--- src/rtl/iobuf_ctrl_pkg.sv ---
// Shared types and helpers for the half-duplex pad transaction engine.
package iobuf_ctrl_pkg;

   typedef enum logic [2:0] {
      ST_IDLE,
      ST_DRIVE,
      ST_TURN,
      ST_SAMPLE,
      ST_DONE
   } state_t;

   // Counter width for values 0..n-1, never narrower than one bit.
   function automatic int unsigned clog2(input int unsigned n);
      int unsigned r;
      int unsigned p;
      r = 0;
      p = 1;
      while (p < n) begin
         p = p << 1;
         r++;
      end
      if (r == 0) r = 1;
      return r;
   endfunction

endpackage

--- src/rtl/pad_sync.sv ---
// Flop-chain synchronizer for the asynchronous pad return path; clears to 1.
module pad_sync #(
   parameter int unsigned SYNC = 2
) (
   input  logic C,
   input  logic CLR_N,
   input  logic pad_o,
   output logic pad_o_sync
);

   logic [SYNC-1:0] stages;

   always_ff @(posedge C or negedge CLR_N) begin
      if (!CLR_N) stages <= '1;
      else        stages <= {stages[SYNC-2:0], pad_o};
   end

   assign pad_o_sync = stages[SYNC-1];

endmodule

--- src/rtl/iobuf_halfduplex_ctrl.sv ---
// Half-duplex single-wire engine: drives a word LSB first, optionally turns
// the pad around and reads a word back. All outputs are registered.
module iobuf_halfduplex_ctrl
   import iobuf_ctrl_pkg::*;
#(
   parameter int unsigned WIDTH = 8,
   parameter int unsigned DIV   = 4,
   parameter int unsigned TURN  = 2,
   parameter int unsigned SYNC  = 2
) (
   input  logic             C,
   input  logic             CLR_N,
   input  logic             TX_VALID,
   output logic             TX_READY,
   input  logic [WIDTH-1:0] TX_DATA,
   input  logic             RX_EN,
   output logic             RX_VALID,
   output logic [WIDTH-1:0] RX_DATA,
   output logic             BUSY,
   output logic             PAD_I,
   output logic             PAD_T,
   input  logic             PAD_O
);

   localparam int unsigned DIV_W = clog2(DIV);
   localparam int unsigned BIT_W = clog2(WIDTH);
   localparam int unsigned TRN_W = clog2(TURN * DIV);

   localparam logic [DIV_W-1:0] DIV_LAST = DIV_W'(DIV - 1);
   localparam logic [DIV_W-1:0] DIV_MID  = DIV_W'(DIV / 2);
   localparam logic [BIT_W-1:0] BIT_LAST = BIT_W'(WIDTH - 1);
   localparam logic [TRN_W-1:0] TRN_LAST = TRN_W'(TURN * DIV - 1);

   state_t           state_q, state_d;
   logic [DIV_W-1:0] div_q, div_d;
   logic [BIT_W-1:0] bit_q, bit_d;
   logic [TRN_W-1:0] trn_q, trn_d;
   logic [WIDTH-1:0] tx_sh_q, tx_sh_d;
   logic [WIDTH-1:0] rx_sh_q, rx_sh_d;
   logic             rx_en_q, rx_en_d;
   logic             pad_t_q, pad_t_d;
   logic             pad_i_q, pad_i_d;
   logic             tx_ready_q, tx_ready_d;
   logic             busy_q, busy_d;
   logic             rx_valid_q, rx_valid_d;
   logic [WIDTH-1:0] rx_data_q, rx_data_d;
   logic             pad_o_s;
   logic             div_wrap;
   logic             word_end;

   pad_sync #(.SYNC(SYNC)) u_pad_sync (
      .C          (C),
      .CLR_N      (CLR_N),
      .pad_o      (PAD_O),
      .pad_o_sync (pad_o_s)
   );

   assign div_wrap = (div_q == DIV_LAST);
   assign word_end = div_wrap && (bit_q == BIT_LAST);

   always_comb begin
      state_d    = state_q;
      div_d      = div_q;
      bit_d      = bit_q;
      trn_d      = trn_q;
      tx_sh_d    = tx_sh_q;
      rx_sh_d    = rx_sh_q;
      rx_en_d    = rx_en_q;
      rx_data_d  = rx_data_q;
      rx_valid_d = 1'b0;

      case (state_q)
         ST_IDLE: begin
            if (TX_VALID && tx_ready_q) begin
               state_d = ST_DRIVE;
               tx_sh_d = TX_DATA;
               rx_en_d = RX_EN;
               div_d   = '0;
               bit_d   = '0;
            end
         end
         ST_DRIVE: begin
            div_d = div_wrap ? '0 : div_q + 1'b1;
            if (word_end) begin
               state_d = rx_en_q ? ST_TURN : ST_IDLE;
               bit_d   = '0;
               trn_d   = '0;
            end else if (div_wrap) begin
               bit_d   = bit_q + 1'b1;
               tx_sh_d = tx_sh_q >> 1;
            end
         end
         ST_TURN: begin
            if (trn_q == TRN_LAST) begin
               state_d = ST_SAMPLE;
               trn_d   = '0;
               div_d   = '0;
               bit_d   = '0;
            end else begin
               trn_d = trn_q + 1'b1;
            end
         end
         ST_SAMPLE: begin
            div_d = div_wrap ? '0 : div_q + 1'b1;
            if (div_q == DIV_MID) rx_sh_d[bit_q] = pad_o_s;
            // With DIV=2 the last capture lands on the closing edge, so publish rx_sh_d.
            if (word_end) begin
               state_d    = ST_DONE;
               rx_data_d  = rx_sh_d;
               rx_valid_d = 1'b1;
               bit_d      = '0;
            end else if (div_wrap) begin
               bit_d = bit_q + 1'b1;
            end
         end
         ST_DONE: begin
            state_d = ST_IDLE;
            div_d   = '0;
            bit_d   = '0;
            trn_d   = '0;
         end
         default: begin
            state_d = ST_IDLE;
            div_d   = '0;
            bit_d   = '0;
            trn_d   = '0;
         end
      endcase

      pad_t_d    = (state_d != ST_DRIVE);
      pad_i_d    = (state_d == ST_DRIVE) ? tx_sh_d[0] : 1'b0;
      tx_ready_d = (state_d == ST_IDLE);
      busy_d     = (state_d != ST_IDLE);
   end

   always_ff @(posedge C or negedge CLR_N) begin
      if (!CLR_N) begin
         state_q    <= ST_IDLE;
         div_q      <= '0;
         bit_q      <= '0;
         trn_q      <= '0;
         tx_sh_q    <= '0;
         rx_sh_q    <= '0;
         rx_en_q    <= 1'b0;
         pad_t_q    <= 1'b1;
         pad_i_q    <= 1'b0;
         tx_ready_q <= 1'b1;
         busy_q     <= 1'b0;
         rx_valid_q <= 1'b0;
         rx_data_q  <= '0;
      end else begin
         state_q    <= state_d;
         div_q      <= div_d;
         bit_q      <= bit_d;
         trn_q      <= trn_d;
         tx_sh_q    <= tx_sh_d;
         rx_sh_q    <= rx_sh_d;
         rx_en_q    <= rx_en_d;
         pad_t_q    <= pad_t_d;
         pad_i_q    <= pad_i_d;
         tx_ready_q <= tx_ready_d;
         busy_q     <= busy_d;
         rx_valid_q <= rx_valid_d;
         rx_data_q  <= rx_data_d;
      end
   end

   assign TX_READY = tx_ready_q;
   assign BUSY     = busy_q;
   assign PAD_T    = pad_t_q;
   assign PAD_I    = pad_i_q;
   assign RX_VALID = rx_valid_q;
   assign RX_DATA  = rx_data_q;

endmodule

--- config.mk ---
export PLATFORM = asap7
export DESIGN_NAME = iobuf_halfduplex_ctrl
export DESIGN_NICKNAME = d
export VERILOG_FILES = /design/src/rtl/iobuf_ctrl_pkg.sv /design/src/rtl/pad_sync.sv /design/src/rtl/iobuf_halfduplex_ctrl.sv
export SDC_FILE = /design/constraint.sdc
export NUM_CORES = 1
export LEC_CHECK = 0
export BUFFER_PORTS_ARGS = -buffer_cell BUFx2_ASAP7_75t_R
export CORE_UTILIZATION = 25
export CORNER = TC
export DETAILED_ROUTE_END_ITERATION = 10
export GPL_TIMING_DRIVEN = 0
export SLEW_MARGIN = 30
export SYNTH_ARGS = -nofsm -noshare
export SYNTH_HDL_FRONTEND = slang
export SYNTH_SLANG_ARGS = --single-unit
--- constraint.sdc ---
# times in ps, capacitances in fF
create_clock -name C -period 330 [get_ports C]
set_input_delay 33 -clock C [delete_from_list [all_inputs] [get_ports C]]
set_output_delay 33 -clock C [all_outputs]
set_load 1 [all_outputs]
Word level (Yosys, flattened, before mapping). Cells that the tools add are included.

$add $sub $neg: 3. Order comparisons: 2. Equality and inequality tests: 15. Multiplexer cells: 29. Bitwise operators: 1. Reduce and logical (&&, ||, !) cells: 15.

Operator list (count): 8-bit two-way mux (4); 3-bit two-way mux (10); 3-bit case mux with 3 select lines (2); 8-bit case mux with 2 select lines (1); 3-bit case mux with 4 select lines (1); 2-bit inequality test, second input constant (5); 8-bit bitwise mux (1); 2-bit two-way mux (4); 2-bit AND reduction (4); 3-bit by 1-bit adder with 3-bit output, second input constant (2); 3-bit by 1-bit equality test with 1-bit output, second input constant (2); 3-bit by 2-bit equality test with 1-bit output, second input constant (2); 3-bit equality test, second input constant (2); 3-bit logical NOT (2); 3-bit by 1-bit inequality test with 1-bit output, second input constant (2); 2-bit case mux with 3 select lines (1); 2-bit equality test, second input constant (2); 3-bit by 4-bit < comparator with 1-bit output, second input constant (1); 1-bit two-way mux (4); 4-bit AND reduction (1); 2-bit OR reduction (2); 1-bit demux with 3-bit select (1); 3-bit by 1-bit >= comparator with 1-bit output, second input constant (1); 1-bit logical AND (3); other kinds (5) (5).

Register bits after elaboration: 43. Input bits: 13. Output and inout bits: 13. Word-level logic and storage cells: 80.

Logic depth before layout (Yosys ltp). Gate-level depths: netlist of the first run.

Word-level depth: 6. Mapped depth: 6.

By module. Synthesis of the first run repeated with hierarchy kept, for this count alone.

Cells, all modules: 231. Area, all modules: 33.228 um^2.

Modules (own cells, without submodules): iobuf_halfduplex_ctrl (instances 1, cells each 226, area an instance 32.280 um^2); pad_sync (instances 1, cells each 5, area an instance 0.948 um^2).

Worst setup path after synthesis of the first run. Ideal clock, no wire load.

Kind: flip-flop to flip-flop. From: register bit_q[0]. To: register rx_data_q[2] (netlist: RX_DATA[2]). Library setup time: 19.0 ps. Arrival time: 260.5 ps. Data required time: 311.0 ps. Slack: 50.5 ps. Cell stages (with the launch flop): 7. Path buffers: 2. Period minus slack after synthesis: 279.5 ps. Path through: DFFASRHQNx1 > BUFx6f > OR5x1 > OR4x2 > INVx4 > BUFx12f > AO31x2.

Cells in the longest elaborated chain, start to end: 6.

RTL lines: from (decl) (line iobuf_halfduplex_ctrl.sv:36) `logic [BIT_W-1:0] bit_q, bit_d;`; from (signal assigned) (line iobuf_halfduplex_ctrl.sv:154) `bit_q <= bit_d;`; 3-bit by 4-bit < comparator with 1-bit output (not written as such) or 3-bit by 1-bit >= comparator with 1-bit output (tied branches) (line iobuf_halfduplex_ctrl.sv:105) `if (div_q == DIV_MID) rx_sh_d[bit_q] = pad_o_s;`; 1-bit logical AND (not written as such) (line iobuf_halfduplex_ctrl.sv:105); 1-bit two-way mux (not written as such) (line iobuf_halfduplex_ctrl.sv:105); 1-bit demux with 3-bit select (line iobuf_halfduplex_ctrl.sv:105); 8-bit bitwise mux (line iobuf_halfduplex_ctrl.sv:105); 8-bit two-way mux (line iobuf_halfduplex_ctrl.sv:105); to (signal assigned) (line iobuf_halfduplex_ctrl.sv:164) `rx_data_q <= rx_data_d;`; to (decl) (line iobuf_halfduplex_ctrl.sv:46) `logic [WIDTH-1:0] rx_data_q, rx_data_d;`.

Several ways; a longest one is shown, not always the timed one. A chain may end at the register's enable or synchronous reset.

Worst setup path in the final report of the first run.
From: register div_q[0]. To: register rx_data_q[2] (netlist: RX_DATA[2]).

Cells in the longest elaborated chain, start to end: 3.

RTL lines: from (decl) (line iobuf_halfduplex_ctrl.sv:35) `logic [DIV_W-1:0] div_q, div_d;`; from (signal assigned) (line iobuf_halfduplex_ctrl.sv:153) `div_q <= div_d;`; 2-bit equality test (line iobuf_halfduplex_ctrl.sv:58) `assign div_wrap = (div_q == DIV_LAST);`; 1-bit logical AND (line iobuf_halfduplex_ctrl.sv:59) `assign word_end = div_wrap && (bit_q == BIT_LAST);`; 2-bit AND reduction (no source line).

Several ways; a longest one is shown, not always the timed one.

==> run_results.csv, run 1 <==
group,metric,value,unit
power,power,0.0005537,W
drt,wl_per_cell,1.590,µm
timing,post-route-period-util,0.9323,
drt,drtIter0Drc,56,
finish,nNetsFinal,313,
clocking,clkSinkCount,42,
logic_synthesis,yosys.area_share.simple,0.2150,
finish,diodes,0,
drt,drt_wl_total,612,µm
job,cap_violations,0,
floorplanning,pin_count,26,
drt,m3_length,306,µm
floorplanning,core_area,130.4,µm²
power,ir_drop,2.829,mV
drt,wl_m2,241,µm
floorplanning,die_w,13.53,µm
hold_path,hold_path.class,"in -> reg",
run_status,status,"complete, no violations",
finish,fill_cells,654,
floorplanning,die_y,13.53,µm
clocking,h-tree-depth,2,
floorplanning,die-area,183.0,µm²
logic_synthesis,synth_compound_area_frac,0.2247,
logic_synthesis,ys_seq_elements,42,
placement,placed_cells,367,
finish,drive_above_1_share,0.3023,
logic_synthesis,yosys_warnings,1,
logic_synthesis,synth_comb_area_leader,"compound AO/OA/AOI/OAI gates",
logic_synthesis,synth_fa_ha_area_frac,0,
finish,finalNonFillerCells,385,
logic_synthesis,syn_avg_cell_area,0.1531,µm²
drt,dr.pass1.iters,4,
finish,syn_to_final_growth,23.43,%
timing,finClkSkew,3.162,ps
logic_synthesis,synth_cell_types,32,
global_route,grt-ovfl-total,0,
clocking,cts_tree,"built",
logic_synthesis,ys.flop_type,"DFFASRHQNx1",
timing,setup_slack,22.35,ps
power,powerDensity,13500,nW/µm²
timing,finalSetupViolations,0,
drt,num_vias,2290,
global_route,track_usage,0.04324,
global_route,grt_first_pass_wirelength,1016,µm
drt,route.detailed.drc,0,
clocking,clock_path_buffers,2,
logic_synthesis,synth-async-reset-ratio,1.000,
clocking,clk_latency,57,ps
placement,place.gp.congestion,0.5329,
floorplanning,core.rowCount,42,
placement,place_ws,28.01,ps
timing,hold_viol_final,0,
setup_path,required,371,ps
clocking,numCtsBuffers,5,
logic_synthesis,yosysSeqAreaShare,0.4792,
timing,relSlewSlack,0.3907,
timing,drv_slew,0,
clocking,postCtsSetupBuffers,0,
clocking,cts-hold-fix-buffers,10,
timing,min_period,307.7,ps
timing,fmax,3.250,GHz
setup_path,startpoint_type,"register",
timing,setup_tns,0,ps
logic_synthesis,synth_area,33.23,µm²
global_route,grt_pass1_vias,2174,
drt,viasPerCell,5.948,
power,power_leakage,28.11,nW
logic_synthesis,synthCells,217,
drt,ant_nets,0,
clocking,cts.repair.resized,0,
clocking,clk_pin_slew,25,ps
timing,max_slew.worst_pin.slew,195.0,ps
setup_path,cp_max_fo,10,
logic_synthesis,synth-xor-area-share,0,
placement,hpwl,444.7,µm
setup_path,critical_path_class,"reg -> reg",
global_route,grt_start_max_net_pins,43,
drt,wl_m4,47,µm
floorplanning,initial_utilization,0.2548,
setup_path,end_kind,"register",
setup_path,worst-r2r-setup-slack,22,ps
timing,rsz0062_at_grt,"no",
clocking,cts_root_buf,"BUFx4",
setup_path,arrival,349,ps
placement,port_buffers,25,
per-stage QoR:
stage | cell area, µm² | hold slack (ps) | utilization
finish | 41.01 | 1.392 | 0.3144
detailed placement | 39.29 | 38.67 | 0.3013
global placement | 39.29 | 38.53 | 0.3013
floorplan | 35.02 | 6.332 | -
CTS | 41.01 | 0.8519 | 0.3144
global route | 41.01 | 0.4594 | 0.3144
Yosys cell counts (2+ instances only):
library cell | instances | area [µm²]
DFFASRHQNx1 | 42 | 15.92
INVx1 | 30 | 1.312
NOR2x1 | 15 | 1.312
AND2x2 | 14 | 1.225
OR3x1 | 14 | 1.225
OAI21x1 | 11 | 1.283
AO221x1 | 9 | 1.312
AO31x2 | 8 | 1.866
BUFx2 | 8 | 0.5832
AOI21x1 | 7 | 0.8165
NAND2x1 | 7 | 0.6124
AND3x1 | 5 | 0.4374
AO21x1 | 5 | 0.4374
OR5x1 | 5 | 0.5832
AO32x1 | 4 | 0.4666
OA21x2 | 4 | 0.4082
OR2x2 | 4 | 0.3499
AND4x1 | 3 | 0.3062
AND5x1 | 3 | 0.3499
BUFx3 | 3 | 0.2624
OR4x1 | 3 | 0.3062
AO21x2 | 2 | 0.2041
NOR3x1 | 2 | 0.3208
area by class of cell:
cell class	count	area, µm²	area share
Inverter	31	1.400	0.03413
Clock inverter	1	0.07290	0.001777
Clock buffer	7	0.9185	0.02240
Timing Repair Buffer	35	2.552	0.06221
Tie cell	42	1.837	0.04479
Multi-Input combinational cell	130	14.61	0.3562
Tap cell	84	2.449	0.05972
Sequential cell	42	15.92	0.3882
Buffer	13	1.254	0.03057
routing by layer:
layer  global-route usage  part of all wire
M2                0.09565              0.39
M3                0.08858              0.50
M4                0.01479             0.077
M5                0.01154             0.025
M6                      0                 0
M7                      0                 0
kinds of logic (layout without fill, tap and decap cells):
family          count (synthesis)  in the layout
simple gates                   76             76
compound gates                 54             54
buf+inv                        44             87
flops                          42             42
other cells                     1             42
path summary, 6_finish.rpt:
kind | start | to | cells after the start
max | div_q[0] | RX_DATA[2] | 5
min | TX_DATA[0] | tx_sh_q[0] | 2
max reg2reg | div_q[0] | RX_DATA[2] | 5
min reg2reg | u_pad_sync.stages[0] | u_pad_sync.stages[1] | 1
max in group asynchronous | CLR_N | PAD_T | 1
min in group asynchronous | CLR_N | RX_DATA[0] | 1
worst max-delay path, stage by stage (launching register included):
cell,delay (ps)
DFFASRHQNx1,83
OR5x1,72
OR4x2,72
INVx4,16
BUFx12f,22
AO31x2,22
flip-flops by register name (all words and copies together) (netlist names):
name and flops:
RX_DATA 8, BUSY 1, PAD_T 1, tx_sh_q 8, u_pad_sync.stages 2, rx_en_q 1
PAD_I 1, bit_q 3, div_q 2, trn_q 3, rx_sh_q 8, state_q 2
RX_VALID 1, TX_READY 1
report_power, final:
part / switching [W] / internal [W]
Clock: 0.0000515 / 0.0000540
Combinational: 0.000142 / 0.000108
Sequential: 0.0000271 / 0.000171
Total: 0.000221 / 0.000333
placed cells by master (no fill, tap or decap):
master and instances:
AND2x2 14, AND3x1 5, AND4x1 3, AND5x1 3
AO21x1 5, AO21x2 2, AO221x1 9, AO22x1 1
AO31x2 8, AO32x1 4, AOI211x1 1, AOI21x1 7
AOI22x1 1, BUFx10 2, BUFx12f 1, BUFx2 43
BUFx3 3, BUFx4 5, BUFx6f 1, DFFASRHQNx1 42
INVx1 30, INVx3 1, INVx4 1, NAND2x1 7
NOR2x1 15, NOR3x1 2, OA21x2 4, OA31x2 1
OAI21x1 11, OR2x2 4, OR3x1 14, OR4x1 3
OR4x2 1, OR5x1 5, TIEHIx1 42
Note: power is estimated with default switching activity, not from simulation.
==> inputs of run 2 (changes only) <==
- ABC_AREA: unset -> 1
==> run 2 against run 1 <==
Non-clock buffer count is 6 lower. Largest power group is now clock. Clock power is 5% lower. Synthesized area is 9.5% higher. Routed wire length is 4.4% lower. First-iteration DRC count is 30% lower. Critical path type unchanged. Via count hardly changed.
==> run_results.csv, run 2 <==
group,metric,value,unit
timing,rsz0062_at_grt,"no",
run_status,status,"complete, no violations",
power,p_switching,0.00005777,W
drt,m3_length,278,µm
job,cap_violations,0,
logic_synthesis,synth_cell_types,26,
setup_path,critical_path_class,"reg -> reg",
logic_synthesis,yosysTopAreaCell,"DFFASRHQNx1",
finish,diodes,0,
setup_path,end_kind,"register",
drt,ant_nets,0,
logic_synthesis,netlist.area_leader.share,0.4375,
logic_synthesis,yosysSeqAreaShare,0.4375,
logic_synthesis,yosys-top-cells-count,"INVx1, NOR2x1, DFFASRHQNx1",
clocking,postCtsSetupBuffers,0,
placement,port_buffers,25,
power,power,0.0002136,W
timing,finClkSkew,3.429,ps
clocking,cts-hold-fix-buffers,9,
global_route,track_usage,0.03986,
power,intPower,0.0001558,W
power,pwr-share-clk,0.473,
floorplanning,die-area,197.8,µm²
floorplanning,die_w,14.07,µm
logic_synthesis,yosys_warnings,1,
setup_path,cp_max_fo,10,
timing,drv_slew,0,
clocking,clk_pin_slew,24,ps
clocking,clkSinkCount,42,
power,p_seq_frac,0.459,
setup_path,startpoint_type,"register",
placement,place.gp.congestion,0.5451,
placement,placed_cells,423,
setup_path,arrival,334,ps
timing,relSlewSlack,0.3856,
clocking,cts_root_buf,"BUFx4",
global_route,grt_first_pass_wirelength,1027,µm
clocking,numCtsBuffers,5,
clocking,clk_latency,57,ps
power,powerDensity,4834,nW/µm²
timing,fmax,3.399,GHz
logic_synthesis,synth_area_leaders,"DFFASRHQNx1, NOR2x1, NAND2x1",
clocking,cts.repair.resized,0,
clocking,h-tree-depth,2,
finish,final_cell_mix,"INVx1, NOR2x1, DFFASRHQNx1, TIEHIx1, BUFx2",
drt,dr.pass1.iters,3,
logic_synthesis,yosysMostFrequentCell,"INVx1",
drt,num_vias,2288,
timing,max_slew.worst_pin.slew,196.6,ps
floorplanning,core_area,142.4,µm²
floorplanning,die_y,14.07,µm
finish,finalNonFillerCells,440,
setup_path,required,370,ps
logic_synthesis,synth-async-reset-ratio,1.000,
finish,seqCellArea,15.92,µm²
finish,fill_cells,674,
finish,nNetsFinal,364,
logic_synthesis,ys_seq_elements,42,
power,ir_drop,1.726,mV
finish,final_common_cell,"INVx1",
drt,wl_m2,240,µm
drt,wl_per_cell,1.330,µm
timing,timing.hold.ws,5.031,ps
finish,drive_above_1_share,0.2045,
clocking,cts_tree,"built",
placement,place_area,42.57,µm²
floorplanning,core.rowCount,44,
global_route,grt_start_max_net_pins,43,
placement,hpwl,459.2,µm
drt,route.detailed.drc,0,
finish,syn_to_final_growth,21.43,%
power,power_leakage,34.59,nW
drt,drt_wl_total,585,µm
timing,setup_tns,0,ps
clocking,clock_path_buffers,2,
logic_synthesis,synthCells,269,
finish,fin_area,44.19,µm²
timing,min_period,294.2,ps
global_route,grt_pass1_vias,2341,
power,power_switching_share,0.2705,
timing,post-route-period-util,0.8916,
drt,wl_m4,55,µm
hold_path,hold_path.class,"in -> async",
drt,viasPerCell,5.200,
drt,drtIter0Drc,39,
finish,multi_input_area,16.99,µm²
floorplanning,initial_utilization,0.2555,
logic_synthesis,synth_area,36.39,µm²
logic_synthesis,ys.flop_type,"DFFASRHQNx1",
floorplanning,pin_count,26,
timing,hold_viol_final,0,
power,pwr-share-comb,0.068,
timing,finalSetupViolations,0,
logic_synthesis,syn_avg_cell_area,0.1353,µm²
global_route,grt-ovfl-total,0,
[run 2: through the flow]
stage | setup WS, ps | utilization
detailed placement | 33.65 | 0.2989
CTS | 32.73 | 0.3103
finish | 35.76 | 0.3103
global placement | 35.96 | 0.2989
floorplan | 60.44 | -
global route | 21.85 | 0.3103
[run 2: metal layers]
layer | part of all wire | global-route usage | up-vias
M7 | 0 | 0 | -
M4 | 0.094 | 0.01963 | 13
M3 | 0.48 | 0.07906 | 77
M5 | 0.019 | 0.009926 | 0
M2 | 0.41 | 0.08601 | 1252
M6 | 0 | 0 | 0
M1 | - | - | 946
[run 2: cell type report]
type | instances | share of cell area
Tap cell | 88 | 0.05807
Tie cell | 42 | 0.04157
Timing Repair Buffer | 34 | 0.05609
Inverter | 54 | 0.05642
Multi-Input combinational cell | 164 | 0.3844
Clock buffer | 8 | 0.02177
Buffer | 8 | 0.02145
Sequential cell | 42 | 0.3603
[run 2: worst paths after layout]
| path | end | slack [ps] | from | depth (start not counted) |
|---|---|---|---|---|
| max reg2reg | RX_DATA[6] | 36 | state_q[0] | 8 |
| min | RX_DATA[4] | 5 | CLR_N | 1 |
| max | RX_DATA[6] | 36 | state_q[0] | 8 |
| max in group asynchronous | PAD_T | 231 | CLR_N | 1 |
| min in group C | u_pad_sync.stages[0] | 9 | PAD_O | 3 |
| min reg2reg | u_pad_sync.stages[1] | 44 | u_pad_sync.stages[0] | 1 |
[run 2: cells by family after synthesis]
family | after synthesis | synth area share
xor+xnor | 2 | 0.008814
simple gates | 107 | 0.2833
compound gates | 55 | 0.1747
flops | 42 | 0.4375
buf+inv | 62 | 0.09455
other cells | 1 | 0.001202
[run 2: worst max-delay path: stages (launching register included)]
cell and delay [ps]:
DFFASRHQNx1 88, INVx3 22, NAND2x2 19, NOR2x2 34, INVx3 17, NOR2x2 33
BUFx12f 33, NOR2x2 11, AOI21x1 13
[run 2: power by group through the flow]
stage	Clock (W)	Combinational, W	Sequential (W)
CTS	0.000103	0.0000146	0.0000981
global route	0.000107	0.0000158	0.0000981
floorplan	0	0.00000691	0.000101
finish	0.000101	0.0000145	0.0000981
global placement	0	0.0000128	0.000101
detailed placement	0	0.0000128	0.000101
